The PDK used here is ASAP7 with modified .lib files: the timing, capacitance and power values were changed, while the .lef, .gds and wire RC files are unchanged. All results below are for the modified .lib, and differ from what the original PDK gives.

<file path="src/rtl/ikon_driver_if.sv">
// ikon_driver_if -- command/response bundle between a burst master and ikon_driver.
//   load/data/len : shadow-register load (data holds NSYM 2-bit symbols)
//   start/abort   : burst control
//   z1/z0         : registered response bits from the downstream symbol FSM
//   x1/x0         : registered symbol outputs to the downstream FSM
//   busy/done     : burst status (done is a one-cycle pulse)
//   resp/hits     : captured responses and count of non-zero responses
interface ikon_driver_if #(parameter int NSYM = 8) ();
    logic                load;
    logic [2*NSYM-1:0]   data;
    logic [3:0]          len;
    logic                start;
    logic                abort;
    logic                z1;
    logic                z0;
    logic                x1;
    logic                x0;
    logic                busy;
    logic                done;
    logic [2*NSYM-1:0]   resp;
    logic [3:0]          hits;

    modport master (output load, data, len, start, abort, z1, z0,
                    input  x1, x0, busy, done, resp, hits);
    modport slave  (input  load, data, len, start, abort, z1, z0,
                    output x1, x0, busy, done, resp, hits);
endinterface

</file>
<file path="src/rtl/ikon_driver.sv">
// ikon_driver -- sends a burst of up to NSYM 2-bit symbols to a downstream
// symbol FSM and collects its registered 2-bit responses.
//   clk : rising-edge clock
//   rst : asynchronous active-high reset
//   bus : ikon_driver_if.slave (load/data/len/start/abort/z in, x/busy/done/resp/hits out)
// Symbol i is driven on the i-th edge of the burst; its response comes back
// two edges later and is captured under a separate capture index, so captures
// overlap SEND and finish during the two DRAIN cycles.
module ikon_driver #(
    parameter int NSYM = 8
) (
    input logic          clk,
    input logic          rst,
    ikon_driver_if.slave bus
);
    localparam int         W      = 2 * NSYM;
    localparam logic [3:0] NSYM_L = 4'(NSYM);

    localparam logic [1:0] S_IDLE  = 2'd0;
    localparam logic [1:0] S_SEND  = 2'd1;
    localparam logic [1:0] S_DRAIN = 2'd2;
    localparam logic [1:0] S_DONE  = 2'd3;

    logic [1:0]   state_q, state_d;
    logic [W-1:0] data_q, data_d;    // shadow data
    logic [3:0]   len_q, len_d;      // shadow length, already saturated
    logic [W-1:0] sh_q, sh_d;        // working copy shifted out one symbol per edge
    logic [3:0]   idx_q, idx_d;      // symbols driven so far
    logic [3:0]   cidx_q, cidx_d;    // responses captured so far
    logic [W-1:0] resp_q, resp_d;
    logic [3:0]   hits_q, hits_d;
    logic [1:0]   x_q, x_d;
    logic         drain_q, drain_d;  // second DRAIN cycle
    // vld_q[0]: a symbol was driven on the last edge; vld_q[1]: its response
    // is on z now and is captured on this edge.
    logic [1:0]   vld_q, vld_d;

    logic [3:0]   len_sat;
    logic [3:0]   len_sel;
    logic [W-1:0] data_sel;

    assign len_sat  = (bus.len > NSYM_L) ? NSYM_L : bus.len;
    // load together with start uses the freshly presented values
    assign len_sel  = bus.load ? len_sat  : len_q;
    assign data_sel = bus.load ? bus.data : data_q;

    always_comb begin
        state_d = state_q;
        data_d  = data_q;
        len_d   = len_q;
        sh_d    = sh_q;
        idx_d   = idx_q;
        cidx_d  = cidx_q;
        resp_d  = resp_q;
        hits_d  = hits_q;
        x_d     = 2'b00;
        drain_d = drain_q;
        vld_d   = {vld_q[0], 1'b0};

        if (vld_q[1]) begin
            for (int i = 0; i < NSYM; i++)
                if (cidx_q == 4'(i)) resp_d[2*i +: 2] = {bus.z1, bus.z0};
            cidx_d = cidx_q + 4'd1;
            if ((bus.z1 | bus.z0) && hits_q != 4'hF) hits_d = hits_q + 4'd1;
        end

        case (state_q)
            S_IDLE: begin
                if (bus.load) begin
                    data_d = bus.data;
                    len_d  = len_sat;
                end
                if (bus.start) begin
                    resp_d = '0;
                    hits_d = '0;
                    cidx_d = '0;
                    idx_d  = '0;
                    if (len_sel == 4'd0) begin
                        state_d = S_DONE;
                    end else begin
                        state_d  = S_SEND;
                        x_d      = data_sel[1:0];
                        sh_d     = data_sel >> 2;
                        idx_d    = 4'd1;
                        vld_d[0] = 1'b1;
                    end
                end
            end
            S_SEND: begin
                if (idx_q == len_q) begin
                    state_d = S_DRAIN;
                    drain_d = 1'b0;
                end else begin
                    x_d      = sh_q[1:0];
                    sh_d     = sh_q >> 2;
                    idx_d    = idx_q + 4'd1;
                    vld_d[0] = 1'b1;
                end
            end
            S_DRAIN: begin
                if (drain_q) state_d = S_DONE;
                else         drain_d = 1'b1;
            end
            default: state_d = S_IDLE;  // DONE lasts one cycle
        endcase

        // abort beats every SEND/DRAIN transition, including the capture on this edge
        if ((state_q == S_SEND || state_q == S_DRAIN) && bus.abort) begin
            state_d = S_IDLE;
            x_d     = 2'b00;
            vld_d   = 2'b00;
            resp_d  = resp_q;
            hits_d  = hits_q;
            cidx_d  = cidx_q;
            idx_d   = idx_q;
        end
    end

    always_ff @(posedge clk or posedge rst) begin
        if (rst) begin
            state_q <= S_IDLE;
            data_q  <= '0;
            len_q   <= '0;
            sh_q    <= '0;
            idx_q   <= '0;
            cidx_q  <= '0;
            resp_q  <= '0;
            hits_q  <= '0;
            x_q     <= 2'b00;
            drain_q <= 1'b0;
            vld_q   <= 2'b00;
        end else begin
            state_q <= state_d;
            data_q  <= data_d;
            len_q   <= len_d;
            sh_q    <= sh_d;
            idx_q   <= idx_d;
            cidx_q  <= cidx_d;
            resp_q  <= resp_d;
            hits_q  <= hits_d;
            x_q     <= x_d;
            drain_q <= drain_d;
            vld_q   <= vld_d;
        end
    end

    assign bus.x1   = x_q[1];
    assign bus.x0   = x_q[0];
    assign bus.busy = (state_q == S_SEND) || (state_q == S_DRAIN);
    assign bus.done = (state_q == S_DONE);
    assign bus.resp = resp_q;
    assign bus.hits = hits_q;
endmodule
</file>
<file path="src/flat_wrapper.sv">
// flat-port wrapper written by rule: the top's interface ports become plain ports
module ikon_driver_flat 
#(
    parameter int NSYM = 8
)
  (clk, rst, bus_load, bus_data, bus_len, bus_start, bus_abort, bus_z1, bus_z0, bus_x1, bus_x0, bus_busy, bus_done, bus_resp, bus_hits);
  ikon_driver_if #(.NSYM(NSYM)) bus_i ();
  input logic clk;
  input logic rst;
  input wire logic [$bits(bus_i.load)-1:0] bus_load;
  input wire logic [$bits(bus_i.data)-1:0] bus_data;
  input wire logic [$bits(bus_i.len)-1:0] bus_len;
  input wire logic [$bits(bus_i.start)-1:0] bus_start;
  input wire logic [$bits(bus_i.abort)-1:0] bus_abort;
  input wire logic [$bits(bus_i.z1)-1:0] bus_z1;
  input wire logic [$bits(bus_i.z0)-1:0] bus_z0;
  output wire logic [$bits(bus_i.x1)-1:0] bus_x1;
  output wire logic [$bits(bus_i.x0)-1:0] bus_x0;
  output wire logic [$bits(bus_i.busy)-1:0] bus_busy;
  output wire logic [$bits(bus_i.done)-1:0] bus_done;
  output wire logic [$bits(bus_i.resp)-1:0] bus_resp;
  output wire logic [$bits(bus_i.hits)-1:0] bus_hits;
  assign bus_i.load = bus_load;
  assign bus_i.data = bus_data;
  assign bus_i.len = bus_len;
  assign bus_i.start = bus_start;
  assign bus_i.abort = bus_abort;
  assign bus_i.z1 = bus_z1;
  assign bus_i.z0 = bus_z0;
  assign bus_x1 = bus_i.x1;
  assign bus_x0 = bus_i.x0;
  assign bus_busy = bus_i.busy;
  assign bus_done = bus_i.done;
  assign bus_resp = bus_i.resp;
  assign bus_hits = bus_i.hits;
  ikon_driver #(.NSYM(NSYM)) u_core (.clk(clk), .rst(rst), .bus(bus_i));
endmodule
</file>
<file path="config.mk">
export PLATFORM = asap7
export DESIGN_NAME = ikon_driver_flat
export DESIGN_NICKNAME = d
export VERILOG_FILES = /design/src/rtl/ikon_driver_if.sv /design/src/rtl/ikon_driver.sv /design/src/flat_wrapper.sv
export SDC_FILE = /design/constraint.sdc
export NUM_CORES = 1
export LEC_CHECK = 0
export BUFFER_PORTS_ARGS = -buffer_cell BUFx2_ASAP7_75t_R
export CAP_MARGIN = 20
export CORE_ASPECT_RATIO = 1.75
export CORE_UTILIZATION = 50
export CORNER = TC
export CTS_CLUSTER_DIAMETER = 50
export DETAILED_ROUTE_END_ITERATION = 16
export GPL_TIMING_DRIVEN = 1
export PLACE_DENSITY = 0.79
export SLEW_MARGIN = 20
export SYNTH_ARGS = -nofsm -noshare
export SYNTH_HDL_FRONTEND = slang
export SYNTH_SLANG_ARGS = --single-unit
export TC_NLDM_LIB_FILES = /design/modified/asap7sc7p5t_AO_RVT_TT_nldm_211120.lib /design/modified/asap7sc7p5t_INVBUF_RVT_TT_nldm_220122.lib /design/modified/asap7sc7p5t_OA_RVT_TT_nldm_211120.lib /design/modified/asap7sc7p5t_SIMPLE_RVT_TT_nldm_211120.lib /design/modified/asap7sc7p5t_SEQ_RVT_TT_nldm_220123.lib
</file>
<file path="constraint.sdc">
# times in ps, capacitances in fF
create_clock -name clk -period 650 [get_ports clk]
set_input_delay 65 -clock clk [delete_from_list [all_inputs] [get_ports clk]]
set_output_delay 65 -clock clk [all_outputs]
set_load 5 [all_outputs]
</file>
<file path="asap7_excerpts/config.mk">
# Excerpt of asap7/config.mk
# The design's config.mk overrides what is set with ?=.
export DONT_USE_CELLS          = *x1p*_ASAP7* *xp*_ASAP7*
export DONT_USE_CELLS          += SDF* ICG*
export MIN_ROUTING_LAYER       ?= M2
export MIN_CLK_ROUTING_LAYER   ?= M4
export MAX_ROUTING_LAYER       ?= M7
</file>
<file path="asap7_excerpts/tech.lef">
# Excerpt of asap7/lef/asap7_tech_1x_201209.lef
LAYER M1
  TYPE ROUTING ;
  DIRECTION VERTICAL ;
  PITCH 0.036 ;
  WIDTH 0.018 ;
END M1
LAYER M2
  TYPE ROUTING ;
  DIRECTION HORIZONTAL ;
  WIDTH 0.018 ;
  PITCH 0.045 0.036 ;
END M2
LAYER M3
  TYPE ROUTING ;
  DIRECTION VERTICAL ;
  PITCH 0.036 ;
  WIDTH 0.018 ;
END M3
LAYER M4
  TYPE ROUTING ;
  DIRECTION HORIZONTAL ;
  PITCH 0.048 ;
  WIDTH 0.024 ;
END M4
LAYER M5
  TYPE ROUTING ;
  DIRECTION VERTICAL ;
  PITCH 0.048 ;
  WIDTH 0.024 ;
END M5
LAYER M6
  TYPE ROUTING ;
  DIRECTION HORIZONTAL ;
  PITCH 0.064 ;
  WIDTH 0.032 ;
END M6
LAYER M7
  TYPE ROUTING ;
  DIRECTION VERTICAL ;
  PITCH 0.064 ;
  WIDTH 0.032 ;
  TYPE ROUTING ;
  DIRECTION VERTICAL ;
END M7
# Excerpt of asap7/lef/asap7sc7p5t_28_R_1x_220121a.lef
SITE asap7sc7p5t
  CLASS CORE ;
  SIZE 0.054 BY 0.270 ;
END asap7sc7p5t
</file>
<file path="asap7_excerpts/setRC.tcl">
# Excerpt of asap7/setRC.tcl
# Resistance in kohm and capacitance in fF, per um of wire. Final timing uses extracted values instead.
set_layer_rc -layer M2 -resistance 4.62311E-02 -capacitance 1.84542E-01
set_layer_rc -layer M3 -resistance 3.63251E-02 -capacitance 1.53955E-01
set_layer_rc -layer M4 -resistance 2.03083E-02 -capacitance 1.89434E-01
set_layer_rc -layer M5 -resistance 1.93005E-02 -capacitance 1.71593E-01
set_layer_rc -layer M6 -resistance 1.18619E-02 -capacitance 1.76146E-01
set_layer_rc -layer M7 -resistance 1.25311E-02 -capacitance 1.47030E-01
set_wire_rc -signal -resistance 3.23151E-02 -capacitance 1.73323E-01
set_wire_rc -clock -resistance 5.13971E-02 -capacitance 1.44549E-01
</file>
<file path="asap7_excerpts/modified/cells.lib">
/* modified .lib: these are not the original PDK's values */
/* Excerpt of the modified library that the flow read. Cells: for some kinds of gate, the type with
   the most instances after synthesis of run 1. It also covers part of the worst setup path after
   synthesis of run 1. Some of that path's arcs have their delay table, with only the index points
   near the path's slews and loads. Of an arc's conditions, only those that set its delay on the
   path are kept. The other tables are samples, cut to their first index points. Units and nominal
   conditions, the same in each file, are given once. Everything else is left out. */
/* /design/modified/asap7sc7p5t_AO_RVT_TT_nldm_211120.lib (modified) */
library (asap7sc7p5t_AO_RVT_TT_nldm_211120) {
  delay_model : table_lookup;
  capacitive_load_unit (1,ff);
  leakage_power_unit : "1pW";
  time_unit : "1ps";
  voltage_unit : "1V";
  input_threshold_pct_fall : 50;
  input_threshold_pct_rise : 50;
  nom_voltage : 0.7;
  output_threshold_pct_fall : 50;
  output_threshold_pct_rise : 50;
  slew_lower_threshold_pct_fall : 10;
  slew_lower_threshold_pct_rise : 10;
  slew_upper_threshold_pct_fall : 90;
  slew_upper_threshold_pct_rise : 90;
  lu_table_template (delay_template_7x7_x1) {
    variable_1 : input_net_transition;
    variable_2 : total_output_net_capacitance;
  }
  power_lut_template (power_template_7x7_x1) {
    variable_1 : input_transition_time;
    variable_2 : total_output_net_capacitance;
  }
  cell (AO21x1_ASAP7_75t_R) {
    area : 0.08748;
    leakage_power () {
      value : 137.106;
    }
    pin (Y) {
      direction : output;
      function : "(A1 * A2) + (B)";
      max_capacitance : 46.08;
      internal_power () {
        related_pin : "B";
        when : "(!A1 * !A2)";
        rise_power (power_template_7x7_x1) {
          index_1 ("5, 10");
          index_2 ("0.72, 1.44");
          values ( \
            "0.104104, 0.10828", \
            "0.0998194, 0.103759" \
          );
        }
      }
    }
    pin (A1) {
      direction : input;
      capacitance : 0.745074;
    }
    pin (A2) {
      direction : input;
      capacitance : 0.763827;
    }
    pin (B) {
      direction : input;
      capacitance : 0.764788;
    }
  }
  cell (AO32x1_ASAP7_75t_R) {
    area : 0.11664;
    pin (Y) {
      direction : output;
      function : "(A1 * A2 * A3) + (B1 * B2)";
      max_capacitance : 46.08;
      timing () {
        related_pin : "B2";
        timing_sense : positive_unate;
        timing_type : combinational;
        when : "(A1 * A2 * !A3 * B1)";
        cell_fall (delay_template_7x7_x1) {
          index_1 ("40, 80");
          index_2 ("2.88, 5.76");
          values ( \
            "32.3752, 39.0544", \
            "39.5865, 46.335" \
          );
        }
      }
    }
    pin (A1) {
      direction : input;
      capacitance : 0.673215;
    }
    pin (A2) {
      direction : input;
      capacitance : 0.558608;
    }
    pin (A3) {
      direction : input;
      capacitance : 0.623538;
    }
    pin (B1) {
      direction : input;
      capacitance : 0.593688;
    }
    pin (B2) {
      direction : input;
      capacitance : 0.537518;
    }
  }
}
/* /design/modified/asap7sc7p5t_INVBUF_RVT_TT_nldm_220122.lib (modified) */
library (asap7sc7p5t_INVBUF_RVT_TT_nldm_211120) {
  lu_table_template (delay_template_7x7_x1) {
    variable_1 : input_net_transition;
    variable_2 : total_output_net_capacitance;
  }
  cell (BUFx12f_ASAP7_75t_R) {
    area : 0.26244;
    pin (Y) {
      direction : output;
      function : "A";
      max_capacitance : 368.64;
      timing () {
        related_pin : "A";
        timing_sense : positive_unate;
        timing_type : combinational;
        cell_fall (delay_template_7x7_x1) {
          index_1 ("10, 20");
          index_2 ("11.52, 23.04");
          values ( \
            "23.5615, 28.1121", \
            "27.5778, 32.0968" \
          );
        }
      }
    }
    pin (A) {
      direction : input;
      capacitance : 3.11603;
    }
  }
  cell (BUFx2_ASAP7_75t_R) {
    area : 0.0729;
    leakage_power () {
      value : 151.433;
    }
    pin (Y) {
      direction : output;
      function : "A";
      max_capacitance : 92.16;
    }
    pin (A) {
      direction : input;
      capacitance : 0.710591;
    }
  }
  cell (INVx1_ASAP7_75t_R) {
    area : 0.04374;
    leakage_power () {
      value : 51.1588;
    }
    pin (Y) {
      direction : output;
      function : "!A";
      max_capacitance : 46.08;
      timing () {
        related_pin : "A";
        timing_sense : negative_unate;
        timing_type : combinational;
        cell_rise (delay_template_7x7_x1) {
          index_1 ("5, 10, 20");
          index_2 ("0.72, 1.44, 2.88");
          values ( \
            "7.25251, 10.3333, 16.3543", \
            "9.13433, 12.1967, 18.1785", \
            "12.1729, 16.032, 22.2228" \
          );
        }
      }
    }
    pin (A) {
      direction : input;
      capacitance : 0.843102;
    }
  }
}
/* /design/modified/asap7sc7p5t_OA_RVT_TT_nldm_211120.lib (modified) */
library (asap7sc7p5t_OA_RVT_TT_nldm_211120) {
  lu_table_template (delay_template_7x7_x1) {
    variable_1 : input_net_transition;
    variable_2 : total_output_net_capacitance;
  }
  cell (OA21x2_ASAP7_75t_R) {
    area : 0.10206;
    leakage_power () {
      value : 224.056;
    }
    pin (Y) {
      direction : output;
      function : "(A1 * B) + (A2 * B)";
      max_capacitance : 92.16;
    }
    pin (A1) {
      direction : input;
      capacitance : 0.676714;
    }
    pin (A2) {
      direction : input;
      capacitance : 0.713567;
    }
    pin (B) {
      direction : input;
      capacitance : 0.698638;
    }
  }
  cell (OAI22x1_ASAP7_75t_R) {
    area : 0.1458;
    pin (Y) {
      direction : output;
      function : "(!A1 * !A2) + (!B1 * !B2)";
      max_capacitance : 46.08;
      timing () {
        related_pin : "A2";
        timing_sense : negative_unate;
        timing_type : combinational;
        when : "(!A1 * B1 * !B2)";
        cell_rise (delay_template_7x7_x1) {
          index_1 ("10, 20");
          index_2 ("0.72, 1.44, 2.88");
          values ( \
            "8.75317, 11.0228, 15.4055", \
            "11.013, 13.3774, 17.7383" \
          );
        }
      }
    }
    pin (A1) {
      direction : input;
      capacitance : 1.30573;
    }
    pin (A2) {
      direction : input;
      capacitance : 1.474;
    }
    pin (B1) {
      direction : input;
      capacitance : 1.19407;
    }
    pin (B2) {
      direction : input;
      capacitance : 1.36858;
    }
  }
}
/* /design/modified/asap7sc7p5t_SIMPLE_RVT_TT_nldm_211120.lib (modified) */
library (asap7sc7p5t_SIMPLE_RVT_TT_nldm_211120) {
  lu_table_template (delay_template_7x7_x1) {
    variable_1 : input_net_transition;
    variable_2 : total_output_net_capacitance;
  }
  power_lut_template (power_template_7x7_x1) {
    variable_1 : input_transition_time;
    variable_2 : total_output_net_capacitance;
  }
  cell (AND3x1_ASAP7_75t_R) {
    area : 0.08748;
    leakage_power () {
      value : 104.79;
    }
    pin (Y) {
      direction : output;
      function : "(A * B * C)";
      max_capacitance : 46.08;
      timing () {
        related_pin : "A";
        timing_sense : positive_unate;
        timing_type : combinational;
        cell_rise (delay_template_7x7_x1) {
          index_1 ("5, 10");
          index_2 ("0.72, 1.44, 2.88");
          values ( \
            "13.58, 15.9251, 19.9356", \
            "14.3834, 16.7578, 20.7223" \
          );
        }
      }
    }
    pin (A) {
      direction : input;
      capacitance : 0.754886;
    }
    pin (B) {
      direction : input;
      capacitance : 0.707859;
    }
    pin (C) {
      direction : input;
      capacitance : 0.706931;
    }
  }
  cell (NAND2x1_ASAP7_75t_R) {
    area : 0.08748;
    leakage_power () {
      value : 138.678;
    }
    pin (Y) {
      direction : output;
      function : "(!A) + (!B)";
      max_capacitance : 46.08;
      timing () {
        related_pin : "A";
        timing_sense : negative_unate;
        timing_type : combinational;
        cell_rise (delay_template_7x7_x1) {
          index_1 ("5, 10");
          index_2 ("0.72, 1.44, 2.88");
          values ( \
            "11.2073, 14.4086, 20.6526", \
            "13.0599, 16.3663, 22.5895" \
          );
        }
      }
      internal_power () {
        related_pin : "B";
        rise_power (power_template_7x7_x1) {
          index_1 ("5, 10");
          index_2 ("0.72, 1.44, 2.88");
          values ( \
            "0.178383, 0.185479, 0.191227", \
            "0.171366, 0.176925, 0.183356" \
          );
        }
      }
    }
    pin (A) {
      direction : input;
      capacitance : 1.25753;
    }
    pin (B) {
      direction : input;
      capacitance : 1.25772;
    }
  }
  cell (NOR2x1_ASAP7_75t_R) {
    area : 0.08748;
    leakage_power () {
      value : 110.785;
    }
    pin (Y) {
      direction : output;
      function : "(!A * !B)";
      max_capacitance : 46.08;
      timing () {
        related_pin : "A";
        timing_sense : negative_unate;
        timing_type : combinational;
        cell_rise (delay_template_7x7_x1) {
          index_1 ("5, 10, 20");
          index_2 ("0.72, 1.44, 2.88");
          values ( \
            "9.68598, 12.614, 18.3823", \
            "11.2552, 14.2064, 20.0046", \
            "13.7466, 17.0305, 22.8599" \
          );
        }
      }
    }
    pin (A) {
      direction : input;
      capacitance : 1.35184;
    }
    pin (B) {
      direction : input;
      capacitance : 1.37319;
    }
  }
  cell (OR3x1_ASAP7_75t_R) {
    area : 0.08748;
    leakage_power () {
      value : 111.629;
    }
    pin (Y) {
      direction : output;
      function : "(A) + (B) + (C)";
      max_capacitance : 46.08;
    }
    pin (A) {
      direction : input;
      capacitance : 0.680235;
    }
    pin (B) {
      direction : input;
      capacitance : 0.636021;
    }
    pin (C) {
      direction : input;
      capacitance : 0.63635;
    }
  }
  cell (OR4x1_ASAP7_75t_R) {
    area : 0.10206;
    pin (Y) {
      direction : output;
      function : "(A) + (B) + (C) + (D)";
      max_capacitance : 46.08;
      timing () {
        related_pin : "C";
        timing_sense : positive_unate;
        timing_type : combinational;
        cell_fall (delay_template_7x7_x1) {
          index_1 ("5, 10, 20");
          index_2 ("1.44, 2.88, 5.76");
          values ( \
            "48.0444, 55.9837, 69.2245", \
            "49.3114, 57.2395, 70.4812", \
            "51.7555, 59.6622, 72.9164" \
          );
        }
      }
    }
    pin (A) {
      direction : input;
      capacitance : 0.685601;
    }
    pin (B) {
      direction : input;
      capacitance : 0.634633;
    }
    pin (C) {
      direction : input;
      capacitance : 0.629944;
    }
    pin (D) {
      direction : input;
      capacitance : 0.652317;
    }
  }
  cell (TIEHIx1_ASAP7_75t_R) {
    area : 0.04374;
    leakage_power () {
      value : 1.26264;
    }
    pin (H) {
      direction : output;
      function : "1";
    }
  }
  cell (XOR2x2_ASAP7_75t_R) {
    area : 0.16038;
    leakage_power () {
      value : 402.016;
    }
    pin (Y) {
      direction : output;
      function : "(A * !B) + (!A * B)";
      max_capacitance : 92.16;
      timing () {
        related_pin : "B";
        timing_sense : positive_unate;
        timing_type : combinational;
        when : "!A";
        cell_fall (delay_template_7x7_x1) {
          index_1 ("40, 80");
          index_2 ("1.44, 2.88, 5.76");
          values ( \
            "30.6243, 33.7836, 38.933", \
            "37.2953, 40.6278, 45.9473" \
          );
        }
      }
    }
    pin (A) {
      direction : input;
      capacitance : 1.08659;
    }
    pin (B) {
      direction : input;
      capacitance : 1.147;
    }
  }
}
/* /design/modified/asap7sc7p5t_SEQ_RVT_TT_nldm_220123.lib (modified) */
library (asap7sc7p5t_SEQ_RVT_TT_nldm_220123) {
  lu_table_template (delay_template_7x7) {
    variable_1 : input_net_transition;
    variable_2 : total_output_net_capacitance;
  }
  power_lut_template (passive_power_template_7x1) {
    variable_1 : input_transition_time;
  }
  cell (DFFASRHQNx1_ASAP7_75t_R) {
    area : 0.37908;
    leakage_power () {
      value : 542.483;
    }
    pin (QN) {
      direction : output;
      function : "IQN";
      max_capacitance : 46.08;
      timing () {
        related_pin : "CLK";
        timing_sense : non_unate;
        timing_type : rising_edge;
        cell_fall (delay_template_7x7) {
          index_1 ("5, 10, 20");
          index_2 ("1.44, 2.88, 5.76");
          values ( \
            "69.1783, 79.9872, 95.9679", \
            "71.2309, 82.045, 98.0257", \
            "75.2281, 86.0444, 102.028" \
          );
        }
      }
    }
    pin (CLK) {
      direction : input;
      capacitance : 0.583253;
      internal_power () {
        when : "(!D * !RESETN * !SETN * !QN)";
        rise_power (passive_power_template_7x1) {
          index_1 ("5, 10, 20");
          values ( \
            "0.347118, 0.34334, 0.336996" \
          );
        }
      }
    }
    pin (D) {
      direction : input;
      capacitance : 0.707716;
    }
    pin (RESETN) {
      direction : input;
      capacitance : 0.932135;
    }
    pin (SETN) {
      direction : input;
      capacitance : 1.36011;
    }
    ff (IQN,IQNN) {
      clear : "!SETN";
      clocked_on : "CLK";
      next_state : "!D";
      preset : "!RESETN";
    }
  }
}
</file>
Results with the modified .lib:
The excerpt's cells in the synthesized netlist of run 1

Instances and area:

| library cell                  | number | total area (sq um) |
|---|---|---|
| DFFASRHQNx1                   | 69     | 26.157 |
| INVx1                         | 41     | 1.793 |
| NAND2x1                       | 40     | 3.499 |
| AO21x1                        | 33     | 2.887 |
| NOR2x1                        | 33     | 2.887 |
| OA21x2                        | 28     | 2.858 |
| AND3x1                        | 20     | 1.750 |
| OR3x1                         | 16     | 1.400 |
| BUFx2                         | 14     | 1.021 |
| OR4x1                         | 6      | 0.612 |
| XOR2x2                        | 5      | 0.802 |
| OAI22x1                       | 4      | 0.583 |
| AO32x1                        | 3      | 0.350 |
| BUFx12f                       | 2      | 0.525 |
| TIEHIx1                       | 1      | 0.044 |
| types not in the excerpt (18) | 78     | 8.515 |
| all cells                     | 393    | 55.681 |

Worst setup path after synthesis of run 1, arc by arc

No wires, ideal clock.

Kind: flip-flop to flip-flop
Clock arrival at the launching flip-flop: 0.0 ps

Arc by arc:

| library cell | pins      | edges        | input transition (ps) | fanout | load capacitance (fF) | cell delay (ps) |
|---|---|---|---|---|---|---|
| DFFASRHQNx1  | CLK -> QN | rise -> fall | 0.0                   | 6      | 4.51                  | 87.0 |
| XOR2x2       | B -> Y    | fall -> fall | 57.8                  | 1      | 0.63                  | 31.8 |
| OR4x1        | C -> Y    | fall -> fall | 8.8                   | 5      | 4.65                  | 65.1 |
| AO32x1       | B2 -> Y   | fall -> fall | 48.0                  | 1      | 3.11                  | 34.4 |
| BUFx12f      | A -> Y    | fall -> fall | 18.2                  | 10     | 15.07                 | 28.2 |
| BUFx6f       | A -> Y    | fall -> fall | 16.7                  | 10     | 8.76                  | 27.9 |
| OAI22x1      | A2 -> Y   | fall -> rise | 16.9                  | 1      | 0.71                  | 10.3 |

Arrival: 284.7 ps
Required time: 616.2 ps
Slack: 331.5 ps

Results with the modified .lib:
==> results of run 1 <==
==> layout make-up <==
class / count / area, um^2 / area share
well taps: 102 / 2.97 / 0.0447
inverters: 42 / 1.88 / 0.0283
repair buffers: 66 / 5.32 / 0.0800
multi-input cells: 260 / 25.5 / 0.384
flip-flops and latches: 69 / 26.2 / 0.393
clock inverters: 4 / 0.262 / 0.00395
clock buffers: 12 / 1.34 / 0.0202
tie cells: 69 / 3.02 / 0.0454
==> worst min-delay path by stage <==
stage                         start                 end  depth (start not counted)
floorplan           u_core.vld_q[0]     u_core.vld_q[1]                          1
global placement    u_core.vld_q[0]     u_core.vld_q[1]                          1
detailed placement  u_core.vld_q[0]     u_core.vld_q[1]                          1
CTS                    bus_data[11]   u_core.data_q[11]                          2
global route            bus_data[4]    u_core.data_q[4]                          3
finish                          rst  u_core.bus.hits[1]                          3
==> per-stage QoR <==
| stage | hold WS (ps) | area [um^2] |
|---|---|---|
| after floorplan | 64.6 | 58.7 |
| after global placement | 65.8 | 63.3 |
| after detailed placement | 66.5 | 63.9 |
| after CTS | 0.0230 | 66.0 |
| after global routing | 9.96 | 66.5 |
| final | 14.5 | 66.5 |
==> critical path, delay by kind of cell, from the launching register on <==
family	cells	cell delay, ps
AO/OA/AOI/OAI	2	130
buffers and inverters	1	45
flip-flops	1	120
AND/OR/NAND/NOR	2	81
==> where the power goes <==
part           switching [mW]  internal (mW)  leakage, nW
logic                   0.190          0.135         37.0
clock network          0.0522         0.0347         2.05
registers              0.0590          0.235         21.2
total                   0.301          0.405         60.2
==> logic make-up (layout without fill, tap and decap cells) <==
family                    count (synthesis)  count (layout)
AOI/OAI and AO/OA                       107             107
xor gates and xnor gates                  6               6
buffers and inverters                    63             124
DFF                                      69              69
other                                     1              69
and+or+nand+nor                         147             147
==> placed cells by master (no fill, tap or decap), types with 4 or more instances in the layout <==
cell,n
AND2x2,17
AND3x1,20
AND4x1,6
AO21x1,33
AO21x2,5
AOI21x1,14
BUFx2,64
BUFx4,9
DFFASRHQNx1,69
INVx1,40
NAND2x1,40
NOR2x1,33
OA211x2,13
OA21x2,28
OAI21x1,4
OAI22x1,4
OR2x2,4
OR3x1,16
OR4x1,6
TIEHIx1,69
XOR2x2,5
==> what timing repair did <==
| action | CTS | global route |
|---|---|---|
| hold endpoints to repair | 22 | 6 |
| setup endpoints to repair | 0 | 0 |
| hold buffers | 7 | 6 |
==> routing by layer <==
layer	routed length, um	global-route usage	up-vias
M2	313	0.145	2168
M6	0	0	0
M5	33	0.0280	0
M7	0	0	-
M4	74	0.0279	35
M3	584	0.188	196
M1	-	-	1498
==> sequential cells by signal, indices dropped and copies added, names as in the netlist, 4 cells and up <==
register         flops
u_core.data_q       16
u_core.bus.hits      4
u_core.bus.resp     16
u_core.sh_q         14
u_core.len_q         4
u_core.idx_q         4
u_core.cidx_q        4
==> results.ini, run 1 <==
[synth]
synth_comb_area_leader = simple AND/OR/NAND/NOR gates
synth_commonest_cells = DFFASRHQNx1 (69), INVx1 (41), NAND2x1 (40), AO21x1 (33), NOR2x1 (33)
synth-warning-count = 1
synth.distinct_cells = 33
synth_compound_area_frac = 0.202
synthCells = 393
yosys-top-cells-area = DFFASRHQNx1 (47%), NAND2x1 (6.3%), AO21x1 (5.2%), NOR2x1 (5.2%), OA21x2 (5.1%)
yosysTopAreaCell = DFFASRHQNx1
synth_top_area_frac = 0.470
ys_ff_latch = 69
synth_adder_area_share = 0
async_flop_share = 1.00
synth_xor_area_frac = 0.0173
yosysSeqAreaShare = 0.470
synth_area_um2 = 55.7
synth_top_flop_cell = DFFASRHQNx1
synthSimpleGateAreaFrac = 0.239
synth.most_common_cell = DFFASRHQNx1
syn_avg_cell_area_um2 = 0.142

[placed_design]
gp_congestion = 0.616
dp.cells = 595
place_ws_ps = 260
hpwlAfterDp_um = 766
port_buffers = 50

[final_layout]
fin_util = 0.608
diodes = 0
areaGrowthSynthToFinish_pct = 19.4
fill_cells = 614
layout-drive-gt1-share = 0.305
nets = 544
instances_no_fill = 624

[global_route]
grt-ovfl-total = 0
grtUsageTotal = 0.0808
grt_max_degree = 30
grt_pass1_wl_um = 1670
grt_pass1_vias = 3720

[sta]
finalClockSkew_ps = 5.23
tightest_slew_ps = 234
finalCritPeriodShare = 0.607
rsz0062_at_grt = false
fmax_mhz = 2540
finalHoldViolCount = 0
slew_violations = 0
fin_setup_tns_ps = 0
setup_ws_ps = 256
setup_viol = 0
post-route-min-period_ps = 394
max_slew_margin = 0.269

[hold_path]
hold_class = in -> async

[clock_tree]
worstSkewPairLatency_ps = 78
clk_pin_slew_ps = 28
cts_made_buffers = 9
cts-root-buf = BUFx4
tritoncts = built
cts_sinks = 69
post-cts-setup-buffer-count = 0
htreeDepth = 3
ctsResizeCount = 0
cts_buffer_depth = 2

[worst_setup_path]
ff2ff_path_depth = 5
r2r-end = u_core.sh_q[0]
crit_fanout = 28
critPathLaunchType = flip-flop
cp_slowest_stage_delay_ps = 120
crit_type = reg -> reg
timing.rr.start = u_core.state_q[0]
rrSetupSlack_ps = 256
crit_arrival_ps = 467
crit_start = u_core.state_q[0]
path_cells = INVx1 -> AND2x2 -> AO32x1 -> NOR2x1 -> AO21x2
endpoint = u_core.sh_q[0]
crit_slowest_cell = DFFASRHQNx1
critPathRequiredTime_ps = 722
end_kind = flip-flop

[pwr]
p_total_mw = 0.706
p_leak_nw = 60.2
peakVddDrop_mv = 2.78
p_per_area_mw_per_mm2 = 10600

[detailed_routing]
drt_wl_total_um = 1010
wire_per_inst_um = 1.61
vias_per_cell = 6.25
ant_nets = 0
first_pass_iters = 4
drc = 0
vias = 3897
drtIter0Drc = 68

[run_status]
run_status = completed

[flow_run]
maxCapViolations = 0

[floorplan]
die_h_um = 16.0
row_count = 51
start_util = 0.509
dieArea_um2 = 159
coreArea_um2 = 109
die_w_um = 9.98
pin_count = 51

(Power assumes the default switching activity.)
==> run 2, diff against run 1 <==
==> constraint.sdc (replaced) <==
# times in ps, capacitances in fF
create_clock -name clk -period 366 [get_ports clk]
set_input_delay 36.6 -clock clk [delete_from_list [all_inputs] [get_ports clk]]
set_output_delay 36.6 -clock clk [all_outputs]
set_load 5 [all_outputs]
Results with the modified .lib:
==> run 2 against run 1 <==
  * Sequential power increased by 75%
  * First-iteration DRC count decreased by 4.4%
  * Critical path depth unchanged
  * Worst hold slack got worse by 9.5 ps
  * Wire length increased by 4.7%
==> results.ini, run 2 (synthesis gave the netlist of run 1 again) <==
[floorplan]
row_count = 51  ; unchanged
coreArea_um2 = 109  ; unchanged
dieArea_um2 = 159  ; unchanged
pin_count = 51  ; unchanged
die_h_um = 16.0  ; unchanged
start_util = 0.509  ; unchanged
die_w_um = 9.98  ; unchanged

[worst_setup_path]
timing.rr.start = u_core.idx_q[0]  ; was u_core.state_q[0]
crit_start = u_core.idx_q[0]  ; was u_core.state_q[0]
crit_type = reg -> reg  ; unchanged
end_kind = flip-flop  ; unchanged
endpoint = u_core.state_q[1]  ; was u_core.sh_q[0]
critPathLaunchType = flip-flop  ; unchanged
crit_arrival_ps = 394  ; was 467 ps
path_cells = XOR2x2 -> OR4x1 -> NAND3x1 -> OA211x2 -> AO32x1  ; was INVx1 -> AND2x2 -> AO32x1 -> NOR2x1 -> AO21x2
r2r-end = u_core.state_q[1]  ; was u_core.sh_q[0]
critPathRequiredTime_ps = 424  ; was 722 ps
rrSetupSlack_ps = 30  ; was 256 ps
cp_slowest_stage_delay_ps = 101  ; was 120 ps
crit_slowest_cell = DFFASRHQNx1  ; unchanged
crit_fanout = 7  ; was 28
ff2ff_path_depth = 5  ; unchanged

[global_route]
grt-ovfl-total = 0  ; unchanged
grt_pass1_vias = 4168  ; was 3,720
grt_pass1_wl_um = 1770  ; was 1670 um
grt_max_degree = 47  ; was 30
grtUsageTotal = 0.0838  ; was 0.0808

[clock_tree]
cts_buffer_depth = 2  ; unchanged
hold_buffers = 38  ; was 7
tritoncts = built  ; unchanged
worstSkewPairLatency_ps = 77  ; was 78 ps
htreeDepth = 3  ; unchanged
clk_pin_slew_ps = 29  ; was 28 ps
post-cts-setup-buffer-count = 0  ; unchanged
ctsResizeCount = 0  ; unchanged
cts-root-buf = BUFx4  ; unchanged
cts_made_buffers = 9  ; unchanged
cts_sinks = 69  ; unchanged

[final_layout]
postLayoutCellArea_um2 = 69.1  ; was 66.5 um^2
nets = 580  ; was 544
fill_cells = 570  ; was 614
diodes = 0  ; unchanged
areaGrowthSynthToFinish_pct = 24.0  ; was 19.4%
layout-drive-gt1-share = 0.349  ; was 0.305
layout_common_cells = BUFx2 (88), DFFASRHQNx1 (69), TIEHIx1 (69)  ; was DFFASRHQNx1 (69), TIEHIx1 (69), BUFx2 (64)
fin_util = 0.632  ; was 0.608
final_common_cell = BUFx2
instances_no_fill = 660  ; was 624

[sta]
setup_viol = 0  ; unchanged
max_slew_margin = 0.657  ; was 0.269
finalClockSkew_ps = 5.42  ; was 5.23 ps
fin_setup_tns_ps = 0  ; unchanged
slew_violations = 0  ; unchanged
fmax_mhz = 2970  ; was 2540 MHz
finalHoldViolCount = 0  ; unchanged
fin_hold_ws_ps = 5.00  ; was 14.5 ps
post-route-min-period_ps = 336  ; was 394 ps
finalCritPeriodShare = 0.919  ; was 0.607
tightest_slew_ps = 110  ; was 234 ps
rsz0062_at_grt = false  ; unchanged

[placed_design]
gp_congestion = 0.606  ; was 0.616
dp.cells = 606  ; was 595
dpl-instance-area_um2 = 64.6  ; was 63.9 um^2
port_buffers = 50  ; unchanged
hpwlAfterDp_um = 790  ; was 766 um

[run_status]
run_status = completed  ; unchanged

[pwr]
p_leak_nw = 63.4  ; was 60.2 nW
peakVddDrop_mv = 5.42  ; was 2.78 mV
p_per_area_mw_per_mm2 = 18700  ; was 10,600 mW/mm^2

[flow_run]
maxCapViolations = 0  ; unchanged

[detailed_routing]
drtIter0Drc = 65  ; was 68
vias = 4014  ; was 3,897
ant_nets = 0  ; unchanged
vias_per_cell = 6.08  ; was 6.25
first_pass_iters = 4  ; unchanged
drc = 0  ; unchanged
wire_per_inst_um = 1.59  ; was 1.61 um
drt_wl_total_um = 1050  ; was 1010 um

[hold_path]
hold_class = in -> reg  ; was in -> async

[run 2: per-layer routing]
metal | up-vias | GRT usage | wire length (um)
M4 | 42 | 0.0210 | 81
M1 | 1570 | - | -
M6 | 0 | 0 | 0
M2 | 2189 | 0.148 | 310
M7 | - | 0 | 0
M5 | 0 | 0.0331 | 44
M3 | 213 | 0.200 | 615
[run 2: power breakdown]
| part | internal [mW] | switching, mW |
|---|---|---|
| clock | 0.0667 | 0.0929 |
| sequential | 0.418 | 0.0972 |
| combinational | 0.260 | 0.354 |
| total | 0.744 | 0.544 |
[run 2: how the worst min path moves through the flow]
stage          cells after the start          from  slack, ps           endpoint
2_1_floorplan                      1  bus_data[14]         37  u_core.data_q[14]
3_3_place_gp                       2  bus_data[15]         59  u_core.data_q[15]
3_5_place_dp                       2  bus_data[14]         59  u_core.data_q[14]
4_1_cts                            4   bus_data[4]          3   u_core.data_q[4]
5_1_grt                            4   bus_data[2]          1   u_core.data_q[2]
6_report                           4   bus_data[4]          5   u_core.data_q[4]
[run 2: critical path, delay by kind of cell, from the launching register on]
kind	cells	cell delay (ps)
xor+xnor	1	34
flops	1	101
simple gates	2	133
compound gates	2	50
[run 2: final cells by class]
cell class	count	area (um^2)	share of cell area
tap	102	2.97	0.0431
tie	69	3.02	0.0437
clock buffer	12	1.44	0.0209
inverter	42	1.88	0.0272
clock inverter	4	0.248	0.00359
timing repair buffer	102	7.81	0.113
sequential	69	26.2	0.379
multi-input combinational	260	25.5	0.370
[run 2: stage by stage]
step	setup WS (ps)	total power, mW
5_1_grt	21.5	1.33
6_report	29.8	1.29
3_5_place_dp	37.8	1.13
4_1_cts	30.8	1.29
2_1_floorplan	47.5	1.07
3_3_place_gp	44.9	1.12
